--- config.mk ---
export PLATFORM = ihp-sg13g2
export DESIGN_NAME = epd_tcon
export DESIGN_NICKNAME = d
export VERILOG_FILES = /design/src/rtl/epd_tcon.sv
export SDC_FILE = /design/constraint.sdc
export NUM_CORES = 1
export LEC_CHECK = 0
export BUFFER_PORTS_ARGS = -buffer_cell sg13g2_buf_2
export CAP_MARGIN = 40
export CELL_PAD_IN_SITES_DETAIL_PLACEMENT = 1
export CELL_PAD_IN_SITES_GLOBAL_PLACEMENT = 1
export CORE_MARGIN = 20
export CORE_UTILIZATION = 43
export CTS_BUF_LIST = sg13g2_buf_2 sg13g2_buf_4 sg13g2_buf_8
export CTS_CLUSTER_DIAMETER = 200
export DETAILED_ROUTE_END_ITERATION = 16
export GPL_ROUTABILITY_DRIVEN = 0
export PLACE_DENSITY = 0.76
export SLEW_MARGIN = 20
export SYNTH_ARGS = -nofsm -noshare
export SYNTH_HDL_FRONTEND = slang
export SYNTH_SLANG_ARGS = --single-unit
--- constraint.sdc ---
create_clock -name clk -period 2.68 [get_ports clk]
set_input_delay 0.536 -clock clk [delete_from_list [all_inputs] [get_ports clk]]
set_output_delay 0.536 -clock clk [all_outputs]
set_load 0.005 [all_outputs]
--- src/rtl/epd_tcon.sv ---
// EPD timing controller: frame/line sequencing of gate and source drivers, pixel word serialisation.
// Optional build macro EPD_UNDERRUN_FILL_EN: substitute a zero word on underrun instead of stalling.
module epd_tcon #(
  parameter int H_WORDS      = 50,
  parameter int V_LINES      = 1200,
  parameter int FRAME_SETUP  = 16,
  parameter int LE_CYCLES    = 4,
  parameter int GDCLK_CYCLES = 8,
  parameter int LINE_GAP     = 16
) (
  input  logic        clk,
  input  logic        rst,
  input  logic        en,
  output logic        vsync,
  input  logic [63:0] pix_read,
  input  logic        pix_read_valid,
  output logic        pix_read_ready,
  output logic        epd_gdoe,
  output logic        epd_gdclk,
  output logic        epd_gdsp,
  output logic        epd_sdclk,
  output logic        epd_sdle,
  output logic        epd_sdoe,
  output logic [15:0] epd_sd,
  output logic        epd_sdce0,
  output logic        busy,
  output logic        frame_done,
  output logic        underrun
);

  localparam int LW   = (V_LINES > 1) ? $clog2(V_LINES) : 1;
  localparam int WW   = (H_WORDS > 1) ? $clog2(H_WORDS) : 1;
  localparam int TM0  = (FRAME_SETUP > LE_CYCLES) ? FRAME_SETUP : LE_CYCLES;
  localparam int TM1  = (GDCLK_CYCLES > LINE_GAP) ? GDCLK_CYCLES : LINE_GAP;
  localparam int TMAX = (TM0 > TM1) ? TM0 : TM1;
  localparam int CW   = $clog2(TMAX + 1);

  typedef enum logic [2:0] {S_IDLE, S_FSTART, S_DATA, S_LATCH, S_GATE, S_GAP, S_FEND} state_t;

  state_t          state_r, state_s;
  logic [CW-1:0]   cnt_r, cnt_s;
  logic [LW-1:0]   line_r, line_s;
  logic [WW-1:0]   word_r, word_s;
  logic [1:0]      beat_r, beat_s;
  logic            ph_r, ph_s;
  logic            wait_r, wait_s;
  logic [63:0]     buf_r, buf_s;
  logic            vsync_s, gdoe_s, gdclk_s, gdsp_s, sdclk_s, sdle_s, sdoe_s, sdce0_s;
  logic            busy_s, done_s, underrun_s;
  logic [15:0]     sd_s;

  // Next-state, handshake and next-output decode; pins are the registered decode of the current state.
  always_comb begin
    state_s = state_r;  cnt_s = cnt_r;   line_s = line_r;  word_s = word_r;
    beat_s  = beat_r;   ph_s  = ph_r;    wait_s = wait_r;  buf_s  = buf_r;
    vsync_s = 1'b0;  gdoe_s = 1'b0;  gdclk_s = 1'b0;  gdsp_s = 1'b1;
    sdclk_s = 1'b0;  sdle_s = 1'b0;  sdoe_s  = 1'b0;  sdce0_s = 1'b1;
    busy_s  = 1'b1;  done_s = 1'b0;  underrun_s = underrun;  sd_s = epd_sd;
    pix_read_ready = 1'b0;
    case (state_r)
      S_IDLE: begin
        busy_s = 1'b0;
        if (en) begin
          state_s = S_FSTART;
          cnt_s   = {CW{1'b0}};
        end else begin
          state_s = S_IDLE;
        end
      end
      S_FSTART: begin
        vsync_s = (cnt_r == {CW{1'b0}});
        gdoe_s = 1'b1;  sdoe_s = 1'b1;  gdsp_s = 1'b0;  underrun_s = 1'b0;
        if (cnt_r == CW'(FRAME_SETUP - 1)) begin
          state_s = S_DATA;  cnt_s = {CW{1'b0}};  line_s = {LW{1'b0}};
          word_s = {WW{1'b0}};  beat_s = 2'd0;  ph_s = 1'b0;  wait_s = 1'b0;
        end else begin
          cnt_s = cnt_r + CW'(1);
        end
      end
      S_DATA: begin
        gdoe_s = 1'b1;  sdoe_s = 1'b1;  sdce0_s = 1'b0;
        gdsp_s = (line_r != {LW{1'b0}});
        if (wait_r) begin
          // Stalled at a word boundary: sdclk stays low and sd holds until a word arrives.
          pix_read_ready = 1'b1;
          if (pix_read_valid) begin
            buf_s  = pix_read;
            wait_s = 1'b0;
          end else begin
            wait_s = 1'b1;
          end
        end else if (!ph_r) begin
          if (word_r == {WW{1'b0}} && beat_r == 2'd0) begin
            // First cycle of the line: accepted word goes straight to the beat-0 register.
            pix_read_ready = 1'b1;
            if (pix_read_valid) begin
              buf_s = pix_read;  sd_s = pix_read[15:0];  ph_s = 1'b1;
            end else begin
              underrun_s = 1'b1;
`ifdef EPD_UNDERRUN_FILL_EN
              buf_s = 64'h0;  sd_s = 16'h0;  ph_s = 1'b1;
`else
              ph_s = 1'b0;
`endif
            end
          end else begin
            sd_s = buf_r[{beat_r, 4'd0} +: 16];
            ph_s = 1'b1;
          end
        end else begin
          sdclk_s = 1'b1;
          ph_s    = 1'b0;
          if (beat_r != 2'd3) begin
            beat_s = beat_r + 2'd1;
          end else if (word_r == WW'(H_WORDS - 1)) begin
            state_s = S_LATCH;  cnt_s = {CW{1'b0}};  beat_s = 2'd0;
          end else begin
            pix_read_ready = 1'b1;
            word_s = word_r + WW'(1);
            beat_s = 2'd0;
            if (pix_read_valid) begin
              buf_s = pix_read;
            end else begin
              underrun_s = 1'b1;
`ifdef EPD_UNDERRUN_FILL_EN
              buf_s = 64'h0;
`else
              wait_s = 1'b1;
`endif
            end
          end
        end
      end
      S_LATCH: begin
        gdoe_s = 1'b1;  sdoe_s = 1'b1;  sdle_s = 1'b1;
        gdsp_s = (line_r != {LW{1'b0}});
        if (cnt_r == CW'(LE_CYCLES - 1)) begin
          state_s = S_GATE;  cnt_s = {CW{1'b0}};
        end else begin
          cnt_s = cnt_r + CW'(1);
        end
      end
      S_GATE: begin
        gdoe_s = 1'b1;  sdoe_s = 1'b1;  gdclk_s = 1'b1;
        gdsp_s = (line_r != {LW{1'b0}});
        if (cnt_r == CW'(GDCLK_CYCLES - 1)) begin
          state_s = S_GAP;  cnt_s = {CW{1'b0}};
        end else begin
          cnt_s = cnt_r + CW'(1);
        end
      end
      S_GAP: begin
        gdoe_s = 1'b1;  sdoe_s = 1'b1;
        if (cnt_r != CW'(LINE_GAP - 1)) begin
          cnt_s = cnt_r + CW'(1);
        end else if (line_r == LW'(V_LINES - 1)) begin
          state_s = S_FEND;  cnt_s = {CW{1'b0}};
        end else begin
          state_s = S_DATA;  cnt_s = {CW{1'b0}};  line_s = line_r + LW'(1);
          word_s = {WW{1'b0}};  beat_s = 2'd0;  ph_s = 1'b0;  wait_s = 1'b0;
        end
      end
      S_FEND: begin
        done_s  = 1'b1;
        sd_s    = 16'h0;
        state_s = S_IDLE;
      end
      default: begin
        busy_s  = 1'b0;
        state_s = S_IDLE;
      end
    endcase
  end

  // State, counters, word buffer and registered driver outputs.
  always_ff @(posedge clk or posedge rst) begin
    if (rst) begin
      state_r <= S_IDLE;  cnt_r <= {CW{1'b0}};  line_r <= {LW{1'b0}};  word_r <= {WW{1'b0}};
      beat_r  <= 2'd0;    ph_r  <= 1'b0;        wait_r <= 1'b0;        buf_r  <= 64'h0;
      vsync <= 1'b0;  epd_gdoe <= 1'b0;  epd_gdclk <= 1'b0;  epd_gdsp <= 1'b1;
      epd_sdclk <= 1'b0;  epd_sdle <= 1'b0;  epd_sdoe <= 1'b0;  epd_sd <= 16'h0;
      epd_sdce0 <= 1'b1;  busy <= 1'b0;  frame_done <= 1'b0;  underrun <= 1'b0;
    end else begin
      state_r <= state_s;  cnt_r <= cnt_s;  line_r <= line_s;  word_r <= word_s;
      beat_r  <= beat_s;   ph_r  <= ph_s;   wait_r <= wait_s;  buf_r  <= buf_s;
      vsync <= vsync_s;  epd_gdoe <= gdoe_s;  epd_gdclk <= gdclk_s;  epd_gdsp <= gdsp_s;
      epd_sdclk <= sdclk_s;  epd_sdle <= sdle_s;  epd_sdoe <= sdoe_s;  epd_sd <= sd_s;
      epd_sdce0 <= sdce0_s;  busy <= busy_s;  frame_done <= done_s;  underrun <= underrun_s;
    end
  end

endmodule

# After elaboration in Yosys (flattened, before gate mapping)
# Cells that the tools add are included.
dict set report classes {
  n_addsub 4
  eq_ne 31
  shift 1
  mux 89
  n_reduce_logical 25
}
# op n
set op_table {}
lappend op_table {{64-bit two-way mux} 6}
lappend op_table {{16-bit two-way mux} 4}
lappend op_table {{64-bit by 7-bit variable part select with 16-bit output} 1}
lappend op_table {{5-bit two-way mux} 9}
lappend op_table {{6-bit two-way mux} 7}
lappend op_table {{1-bit two-way mux} 35}
lappend op_table {{11-bit two-way mux} 3}
lappend op_table {{16-bit one-hot mux with 2 select lines} 1}
lappend op_table {{5-bit one-hot mux with 6 select lines} 1}
lappend op_table {{3-bit two-way mux} 9}
lappend op_table {{2-bit != test (second input constant)} 13}
lappend op_table {{11-bit one-hot mux with 2 select lines} 1}
lappend op_table {{3-bit != test (second input constant)} 6}
lappend op_table {{3-bit one-hot mux with 6 select lines} 1}
lappend op_table {{6-bit one-hot mux with 3 select lines} 1}
lappend op_table {{4-bit AND reduction} 4}
lappend op_table {{8-bit AND reduction} 2}
lappend op_table {{2-bit two-way mux} 6}
lappend op_table {{6-bit AND reduction} 2}
lappend op_table {{11-bit by 1-bit adder with 11-bit output (second input constant)} 1}
lappend op_table {{11-bit equality test (second input constant)} 1}
lappend op_table {{11-bit nonzero test} 1}
lappend op_table {{5-bit AND reduction} 2}
lappend op_table {{3-bit equality test (second input constant)} 3}
lappend op_table {{24 further kinds} 30}
dict set report word_totals {
  reg_bits 119
  output_inout_bits 28
  elab_cells 169
}

# Logic depth before layout (Yosys ltp)
# Gate-level depths: netlist of run 1.
dict set report depth {
  ltp_word 6
  depth_mapped 9
  ltp_nobuf 7
}

# Least setup slack after synthesis of run 1
# Ideal clock, no wire load.
dict set report synth_timing {
  path_type {reg2out}
  start {register word_r[0]}
  end {output port pix_read_ready}
  t_arrival_ps 752
  required_time_ps 2144
  slack_ps 1392
  stages_incl_launch_ff 6
  path_cell_list {dfrbpq_1 buf_4 or4_1 nor2_2 a22oi_1 a21oi_1}
}
dict set report synth_between {
  elab_chain_cells 6
  elab_cells_between_ends 9
  cone_classes {eq/ne (1); mux (6); reduce/logical (2)}
}
# element line
set synth_lines {}
lappend synth_lines {{start, declared} 43} ;# logic [WW-1:0] word_r, word_s;
lappend synth_lines {{start signal, assigned} 184} ;# state_r <= state_s; cnt_r <= cnt_s; line_r <= line_s; word_r <= word_s;
lappend synth_lines {{6-bit equality test or 6-bit logical NOT (tied branches)} {115, 93}}
lappend synth_lines {{1-bit two-way mux or 1-bit logical AND (tied branches)} {115, 93}}
lappend synth_lines {{1-bit two-way mux, on equally long branches} {113, 93}}
lappend synth_lines {{1-bit two-way mux *} 92} ;# end else if (!ph_r) begin
lappend synth_lines {{1-bit two-way mux *} 83} ;# if (wait_r) begin
lappend synth_lines {{1-bit two-way mux *} 60} ;# case (state_r)
lappend synth_lines {{end, declared} 17} ;# output logic pix_read_ready,
# Mark *: on every way between the ends. The rest lies on a longest branch, timed or not.

# Final worst setup path of run 1
dict set report layout_timing {
  start {register word_r[1]}
  end {register buf_r[1]}
}
dict set report layout_between {
  elab_chain_cells 4
  elab_cells_between_ends 6
  cone_classes {eq/ne (2); reduce/logical (4)}
}
# element line
set layout_lines {}
lappend layout_lines {{6-bit logical NOT} 93} ;# if (word_r == {WW{1'b0}} && beat_r == 2'd0) begin
lappend layout_lines {{1-bit logical AND} 93}
lappend layout_lines {{3-bit nonzero test (no line)} --}
lappend layout_lines {{4-bit AND reduction (no line) *} --}
lappend layout_lines {{end signal, assigned} 185} ;# beat_r <= beat_s; ph_r <= ph_s; wait_r <= wait_s; buf_r <= buf_s;
lappend layout_lines {{end, declared} 47} ;# logic [63:0] buf_r, buf_s;
# Marks and branches as above.
# A chain may end at the register's enable or synchronous reset.

==> results of run 1 <==
## metal layers
layer	up-vias	GRT usage, %	share of wire, %
Metal5	-	0	0
Metal4	0	0	1.8
Metal3	59	12.2	44
Metal2	2072	19.3	54
Metal1	2235	-	-
## registers in the layout, indices dropped and copies added, names as in the netlist, 2 cells and up
| name | cells |
|---|---|
| line_r | 11 |
| epd_sd | 16 |
| beat_r | 2 |
| word_r | 6 |
| buf_r | 64 |
| cnt_r | 5 |
| state_r | 3 |
## cells in the final DEF, fill, tap and decap left out, types with 5 or more instances in the layout
| cell type | Yosys | final |
|---|---|---|
| nor2b_1 | 20 | 20 |
| buf_2 | 2 | 98 |
| nand4_1 | 5 | 5 |
| nor2_1 | 14 | 14 |
| o21ai_1 | 50 | 50 |
| a21o_1 | 10 | 10 |
| a21oi_1 | 29 | 29 |
| buf_8 | 8 | 49 |
| buf_1 | 26 | 53 |
| or4_1 | 7 | 7 |
| nand3_1 | 12 | 12 |
| nor4_1 | 8 | 8 |
| mux2_1 | 65 | 65 |
| nand2b_1 | 7 | 7 |
| nand2_1 | 41 | 41 |
| dfrbpq_1 | 119 | 119 |
| nor3_1 | 9 | 9 |
| inv_1 | 19 | 27 |
| mux4_1 | 16 | 16 |
## cell type report
type	instances	area [sq um]
clock buffers	49	1160
inverters	20	112
fillers	1479	11000
flip-flops and latches	119	5830
repair buffers	151	1270
clock inverters	9	49.0
multi-input cells	324	4110
## cells by family after synthesis
logic type | after synthesis | share of synthesized area, %
and+or+nand+nor | 144 | 12.8
DFF | 119 | 55.7
AOI/OAI and AO/OA | 95 | 8.78
muxes | 81 | 17.1
buffers and inverters | 58 | 5.11
xor gates and xnor gates | 4 | 0.555
## cell usage after synthesis
cell type / n / share of area [%]
xnor2_1: 4 / 0.55
and4_1: 3 / 0.42
or4_1: 7 / 0.97
mux4_1: 16 / 5.8
nand2b_1: 7 / 0.61
nand2_1: 41 / 2.8
a21oi_2: 1 / 0.14
nand4_1: 5 / 0.52
a21oi_1: 29 / 2.5
o21ai_1: 50 / 4.3
nand2_2: 1 / 0.10
inv_1: 19 / 0.99
nor3_2: 2 / 0.31
nor2_2: 1 / 0.10
nand3_1: 12 / 1.0
buf_1: 26 / 1.8
dfrbpq_1: 119 / 56
a22oi_1: 3 / 0.31
a221oi_1: 2 / 0.28
nor4_1: 8 / 0.83
a21o_1: 10 / 1.2
and3_2: 2 / 0.24
mux2_1: 65 / 11
or3_1: 3 / 0.36
and2_1: 3 / 0.26
nor3_1: 9 / 0.78
buf_4: 2 / 0.28
or2_1: 1 / 0.087
nor2b_1: 20 / 1.7
inv_2: 1 / 0.069
and3_1: 3 / 0.36
nor2_1: 14 / 0.97
buf_2: 2 / 0.17
nand3b_1: 2 / 0.24
buf_8: 8 / 1.8
## power groups by stage
| stage | Combinational, uW | Clock, uW | Sequential, uW |
|---|---|---|---|
| 2_1_floorplan | 1460 | 0 | 3500 |
| 3_3_place_gp | 1730 | 0 | 3590 |
| 3_5_place_dp | 1790 | 0 | 3620 |
| 4_1_cts | 1820 | 1980 | 3610 |
| 5_1_grt | 1950 | 2060 | 3650 |
| 6_report | 1810 | 1960 | 3600 |
## per-stage QoR
stage	hold slack [ps]	utilization (%)	area [sq um]	worst slack (ps)	total power [uW]
after global routing	304	53.3	12500	499	7670
after global placement	272	48.1	11300	838	5320
after detailed placement	280	48.1	11300	667	5410
final	285	53.3	12500	638	7370
after CTS	286	53.3	12500	632	7410
after floorplan	270	-	10500	893	4960
## path summary, 6_finish.rpt
path / from / to / cells past startpoint
setup / recovery: word_r[1] / buf_r[1] / 7
hold / removal: underrun / underrun / 2
setup reg to reg: word_r[1] / buf_r[1] / 7
hold reg to reg: underrun / underrun / 2
max in group asynchronous: rst / cnt_r[0] / 5
min in group asynchronous: rst / line_r[3] / 2
## critical path, cell delays in order, from the launching register on
cell and delay (ps):
dfrbpq_1 240, or4_1 250, nor2_2 130, a22oi_1 150, a21oi_1 430, buf_2 240
buf_1 250, mux2_1 230
==> results_dict.tcl, run 1 <==
set metrics [dict create \
    clock_path_buffers 3 \
    min_period_ps 2040 \
    ios 96 \
    routed-wl-metal3_um 9770 \
    combPwrFrac_pct 24.5 \
    initial_core_util_pct 44.5 \
    postCtsSetupBuffers 0 \
    finClkSkew_ps 10.5 \
    outcome "finished with violations" \
    drt-initial-drc-count 191 \
    final_hold_viol_count 0 \
    wl_metal2_um 12000 \
    crit_required_ps 2860 \
    final_cells 672 \
    grt_pass1_wl_um 33800 \
    vdd_drop_max_mv 5.85 \
    dp_hpwl_um 16500 \
    clk_latency_ps 300 \
    max_slew_margin_pct 79.7 \
    grt_max_degree 17 \
    tightest_slew_ps 508 \
    placement.io_buffers 95 \
    cts_buffers 49 \
    finalWirelength_um 22100 \
    die_width_um 196 \
    drive_gt1_share_pct 23.2 \
    synthToLayoutAreaGrowth_pct 19.6 \
    swShare_pct 22.4 \
    wl_metal4_um 393 \
    p_int_uw 5720 \
    seq_power_share_pct 48.9 \
    dp.cells 614 \
    coreArea_sq_um 23500 \
    worstPathMaxFanout 8 \
    cts_repair_resize_count 0 \
    rsz0062_at_grt "no" \
    pwr_density_cell_nw_per_um2 588 \
    die_h_um 196 \
    switching_power_uw 1650 \
    setup_viol 0 \
    viasPerCell 6.50 \
    worstSetupStartpointType "flop" \
    cp.arrival_ps 2220 \
    synth.net_count 569 \
    ys_seq_area_share_pct 55.7 \
    drv_fanout 1 \
    rows 40 \
    avgSynthCellArea_sq_um 20.9 \
    antenna_left 0 \
    tritoncts "built" \
    via_count 4366 \
    cts_root_buffer "buf_8" \
    power.share.clock_pct 26.6 \
    firstDrtPassIters 4 \
    wl_per_cell_um 32.9 \
    yosysWarnings 1 \
    cts_max_level 5 \
    grt_pass1_vias 4796 \
    maxCapViolCount 0 \
    cts_sinks 119 \
    reg2reg_slack_ps 640 \
    path_class "flop to flop" \
    synth_seq_cells 119 \
    netlist_instances 501 \
    violations "max-fanout violations" \
    antenna_found_initial 0 \
    fin_setup_tns_ps 0 \
    die_area_sq_um 38400 \
    n_tap_cell 0 \
    holdBufCountCts 0 \
    synth_area_sq_um 10500 \
    slew_violations 0 \
    fin_crit_sh_pct 76.2 \
    num-nets-final 733 \
    worstSetupEndpointType "flop" \
    fmax_mhz 490 \
    synthDistinctLibCells 35 \
    p_leak_uw 0.714 \
    post-route-drc-count 0 \
    overflow 0 \
    gr-usage-all-layers_pct 7.68 \
    hold_class "flop to flop" \
    diodes 0 \
    path_clk_slew_ps 20 \
]
Note: power is estimated with default switching activity, not from simulation.
==> run 2: changes to the inputs <==
clock period = 1.8 ns   (was 2.68 ns; I/O delays follow)
==> run 2 against run 1 <==
Net effect: the flow still finishes with violations (max-fanout violations); critical path depth fell by 1; sequential cell count did not move; clock power rose by 51%; design area grew 0.75%; clock skew shrank 1.4 ps; setup slack got worse by 510 ps; total power rose by 50%; register-to-register slack lost 440 ps; critical path type is now flop to output port.
==> results_dict.tcl, run 2 (same netlist as run 1, synthesis figures left out) <==
set metrics [dict create \
    outcome "finished with violations" \
    violations "max-fanout violations" \
    path_clk_slew_ps 20 \
    num-nets-final 740 \
    worstSetupEndpointType "output port" \
    antenna_found_initial 0 \
    overflow 0 \
    top_register "buf_r" \
    ios 96 \
    initial_core_util_pct 44.5 \
    rows 40 \
    cts_sinks 119 \
    dp_hpwl_um 16200 \
    firstDrtPassIters 5 \
    postCtsSetupBuffers 0 \
    fmax_mhz 597 \
    pwr_density_cell_nw_per_um2 878 \
    cts_buffers 49 \
    slew_violations 0 \
    hold_ws_ps 250 \
    gr-usage-all-layers_pct 7.75 \
    grt_pass1_wl_um 34200 \
    min_period_ps 1670 \
    finClkSkew_ps 9.13 \
    maxCapViolCount 0 \
    path_class "flop to output port" \
    synthToLayoutAreaGrowth_pct 20.5 \
    die_width_um 196 \
    final_cell_mix "119 x dfrbpq_1, 99 x buf_2, 65 x mux2_1, 56 x buf_1" \
    combPwrFrac_pct 24.7 \
    n_tap_cell 0 \
    setup_viol 0 \
    cts_root_buffer "buf_8" \
    seq_power_share_pct 48.7 \
    swShare_pct 22.8 \
    tightest_slew_ps 423 \
    viasPerCell 6.48 \
    r2r_cells 6 \
    final_hold_viol_count 0 \
    finalWirelength_um 22300 \
    max_slew_margin_pct 83.1 \
    drv_fanout 1 \
    die_h_um 196 \
    worstPathMaxFanout 8 \
    wl_per_cell_um 32.8 \
    final_common_cell "dfrbpq_1" \
    hold_depth 2 \
    die_area_sq_um 38400 \
    top_regs "buf_r x64, epd_sd x16, line_r x11" \
    grt_pass1_vias 4758 \
    cp.arrival_ps 1310 \
    coreArea_sq_um 23500 \
    grt_busiest_layer "Metal2" \
    placement.io_buffers 95 \
    largest_reg_flops 64 \
    finalPower_uw 11100 \
    diodes 0 \
    dp.cells 621 \
    vdd_drop_max_mv 9.79 \
    post-route-drc-count 0 \
    clock_path_buffers 3 \
    via_count 4399 \
    hold_class "input port to flop" \
    p_int_uw 8550 \
    clk_latency_ps 300 \
    crit_required_ps 1440 \
    switching_power_uw 2520 \
    p_leak_uw 0.713 \
    antenna_left 0 \
    power.share.clock_pct 26.6 \
    grt_util_metal3_pct 11.8 \
    grt_max_degree 17 \
    worstSetupStartpointType "flop" \
    final_core_utilization_pct 53.7 \
    fin_crit_sh_pct 93.0 \
    drive_gt1_share_pct 23.9 \
    tritoncts "built" \
    cts_max_level 5 \
    grt_use_metal4_pct 0.0459 \
    final_cells 679 \
    drt-initial-drc-count 158 \
    metal2_usage_pct 20.1 \
]
[run 2: layout make-up]
cell class,count,area (sq um)
repair buffers,158,1360
flip-flops and latches,119,5830
multi-input cells,324,4120
clock buffers,49,1160
clock inverters,9,49.0
inverters,20,112
fillers,1459,10900
[run 2: layer usage]
metal / routed length (um) / vias to the layer above / part of all wire (%)
Metal3: 9380 / 68 / 42
Metal4: 326 / 2 / 1.5
Metal5: 21 / - / 0.094
Metal1: - / 2246 / -
Metal2: 12600 / 2083 / 56
[run 2: final timing paths]
path / slack (ps) / to / start
hold reg to reg: 280 / epd_sd[13] / epd_sd[13]
min in group asynchronous: 340 / epd_sdclk / rst
setup reg to reg: 200 / epd_sd[6] / beat_r[1]
max in group asynchronous: 910 / buf_r[21] / rst
setup / recovery: 130 / pix_read_ready / word_r[0]
hold / removal: 250 / buf_r[57] / pix_read[57]
[run 2: power groups by stage]
stage | registers [uW] | logic (uW) | clock network [uW]
after global routing | 5480 | 2980 | 3090
after floorplan | 5220 | 2170 | 0
after detailed placement | 5400 | 2690 | 0
after global placement | 5360 | 2590 | 0
after CTS | 5400 | 2750 | 2960
final | 5390 | 2730 | 2950
[run 2: critical path, stage by stage (launching register included)]
cell,delay [ps]
dfrbpq_1,180
buf_1,160
and3_1,170
nand2_1,80
a22oi_1,200
a21oi_2,130
buf_2,100
[run 2: what timing repair did]
action	CTS	global route
endpoints found under the hold margin	0	0
hold buffers	0	0
resized for setup	0	2
setup endpoints to repair	0	1
[run 2: per-stage QoR]
| stage | instance area (sq um) | TNS (ps) | setup slack (ps) |
|---|---|---|---|
| 4_1_cts | 12600 | 0 | 105 |
| 6_report | 12600 | 0 | 126 |
| 2_1_floorplan | 10500 | 0 | 189 |
| 3_5_place_dp | 11400 | 0 | 176 |
| 5_1_grt | 12600 | -8.14 | -8.14 |
| 3_3_place_gp | 11400 | 0 | 244 |
==> run 3: changes to the inputs <==
ABC_AREA = 0   (was default)
RECOVER_POWER = 100   (was default)
==> run 3 against run 2 <==
Net effect: the run still ends with max-fanout violations unresolved; fmax fell by 0.95%; sequential power barely moved; combinational power hardly changed; global-route usage stayed put; via count is 0.41% lower; sequential share of layout area is 0.25 points higher; final cell count did not move; setup slack worse by 16 ps.
==> results_dict.tcl, run 3 (same netlist as run 1, synthesis figures left out) <==
set metrics [dict create \
    wl_metal2_um 12600 \
    setup_viol 0 \
    drt-initial-drc-count 155 \
    max_stage_delay_ps 200 \
    path_clk_slew_ps 20 \
    cts_sinks 119 \
    dp.cells 621 \
    finalWirelength_um 22300 \
    finClkSkew_ps 8.76 \
    crit_required_ps 1440 \
    dpl_cell_area_sq_um 11400 \
    vdd_drop_max_mv 9.78 \
    stdcell_area_sq_um 12600 \
    grt_pass1_wl_um 34200 \
    antenna_found_initial 0 \
    worstSetupStartpointType "flop" \
    viasPerCell 6.45 \
    holdBufCountCts 0 \
    fin_crit_sh_pct 93.9 \
    worstSetupEndpointType "output port" \
    worstPathMaxFanout 8 \
    tritoncts "built" \
    wl_per_cell_um 32.8 \
    min_period_ps 1690 \
    cp.arrival_ps 1330 \
    grt_use_metal4_pct 0.0459 \
    drive_gt1_share_pct 19.1 \
    path_buf_inv 2 \
    drv_fanout 1 \
    die_area_sq_um 38400 \
    clock_path_buffers 3 \
    initial_core_util_pct 44.5 \
    die_h_um 196 \
    final_cells 679 \
    fmax_mhz 592 \
    gr-usage-all-layers_pct 7.75 \
    cts_root_buffer "buf_8" \
    ios 96 \
    via_count 4381 \
    p_leak_uw 0.714 \
    tightest_slew_ps 425 \
    routed-wl-metal3_um 9420 \
    coreArea_sq_um 23500 \
    slew_violations 0 \
    firstDrtPassIters 4 \
    final_cell_mix "119 x dfrbpq_1, 83 x buf_1, 72 x buf_2, 65 x mux2_1" \
    metal2_usage_pct 20.1 \
    largest_reg_flops 64 \
    cts_max_level 5 \
    postCtsSetupBuffers 0 \
    diodes 0 \
    max_slew_margin_pct 83.1 \
    violations "max-fanout violations" \
    final_common_cell "dfrbpq_1" \
    n_tap_cell 0 \
    slowest_stage "a22oi_1" \
    placement.io_buffers 95 \
    outcome "finished with violations" \
    grt_pass1_vias 4758 \
    startpoint "word_r[0]" \
    final_hold_viol_count 0 \
    critPathTopFamily "compound AO/OA/AOI/OAI gates" \
    wl_metal4_um 283 \
    clk_latency_ps 300 \
    hp-start "pix_read[57]" \
    die_width_um 196 \
    top_regs "buf_r x64, epd_sd x16, line_r x11" \
    antenna_left 0 \
    synthToLayoutAreaGrowth_pct 19.9 \
    grt_util_metal3_pct 11.8 \
    cts_buffers 49 \
    overflow 0 \
    maxCapViolCount 0 \
    cp_cell_sequence "buf_1 > and3_1 > nand2_1 > a22oi_1 > a21oi_2 > buf_2" \
    rows 40 \
    path_class "flop to output port" \
    reg2reg_from "word_r[1]" \
    hold_class "input port to flop" \
    post-route-drc-count 0 \
    dp_hpwl_um 16200 \
    num-nets-final 740 \
    grt_max_degree 17 \
    grt_busiest_layer "Metal2" \
    top_register "buf_r" \
    pwr_density_cell_nw_per_um2 879 \
]
## run 3: cell count changes in the layout (fill, tap and decap cells not counted)
cell and delta:
inv_1 +2, nand2_1 +1, buf_2 -27, nor3_1 +1, nor3_2 -1, nor2_1 +1
buf_1 +27, inv_2 -2, nor2_2 -1, nand2_2 -1
## run 3: final cells by class
cell class | instances | area [sq um]
clock buffer | 49 | 1160
clock inverter | 9 | 49.0
fill | 1469 | 11000
inverter | 20 | 109
multi-input combinational | 324 | 4100
sequential | 119 | 5830
timing repair buffer | 158 | 1310
## run 3: worst reg2reg max path, stage by stage, from the launching register on
cell,delay [ps]
dfrbpq_1,240
or4_1,240
nor2_1,100
buf_1,220
buf_1,180
buf_1,220
nor2b_1,110
a21oi_1,110
o21ai_1,80
## run 3: report_power, final
| group | switching [uW] | total, uW | internal, uW |
|---|---|---|---|
| combinational | 1150 | 2700 | 1550 |
| clock | 949 | 2950 | 2000 |
| sequential | 419 | 5390 | 4970 |
## run 3: routing by layer
| metal | part of all wire (%) | vias to the layer above |
|---|---|---|
| Metal1 | - | 2246 |
| Metal2 | 56 | 2080 |
| Metal3 | 42 | 53 |
| Metal4 | 1.3 | 2 |
| Metal5 | 0.031 | - |
## run 3: final timing paths
path / endpoint / slack (ps) / depth (start not counted)
setup / recovery: pix_read_ready / 110 / 6
hold / removal: buf_r[57] / 250 / 2
setup reg to reg: epd_sd[6] / 180 / 8
hold reg to reg: epd_sd[13] / 280 / 2
max in group asynchronous: buf_r[21] / 820 / 4
min in group asynchronous: epd_sdclk / 420 / 2
## run 3: what timing repair did
item	in CTS	in global routing
endpoints found under the setup margin	0	1
gates resized for setup	0	2
hold endpoints to repair	0	0
## run 3: per-stage QoR
stage / setup TNS [ps] / setup slack [ps] / hold WS [ps] / util (%) / total power (uW)
finish: 0 / 110 / 250 / 53.4 / 11000
CTS: 0 / 105 / 226 / 53.6 / 11100
global placement: 0 / 244 / 275 / 48.5 / 7950
detailed placement: 0 / 176 / 280 / 48.5 / 8090
floorplan: 0 / 189 / 270 / - / 7380
global route: -8.14 / -8.14 / 215 / 53.4 / 11500
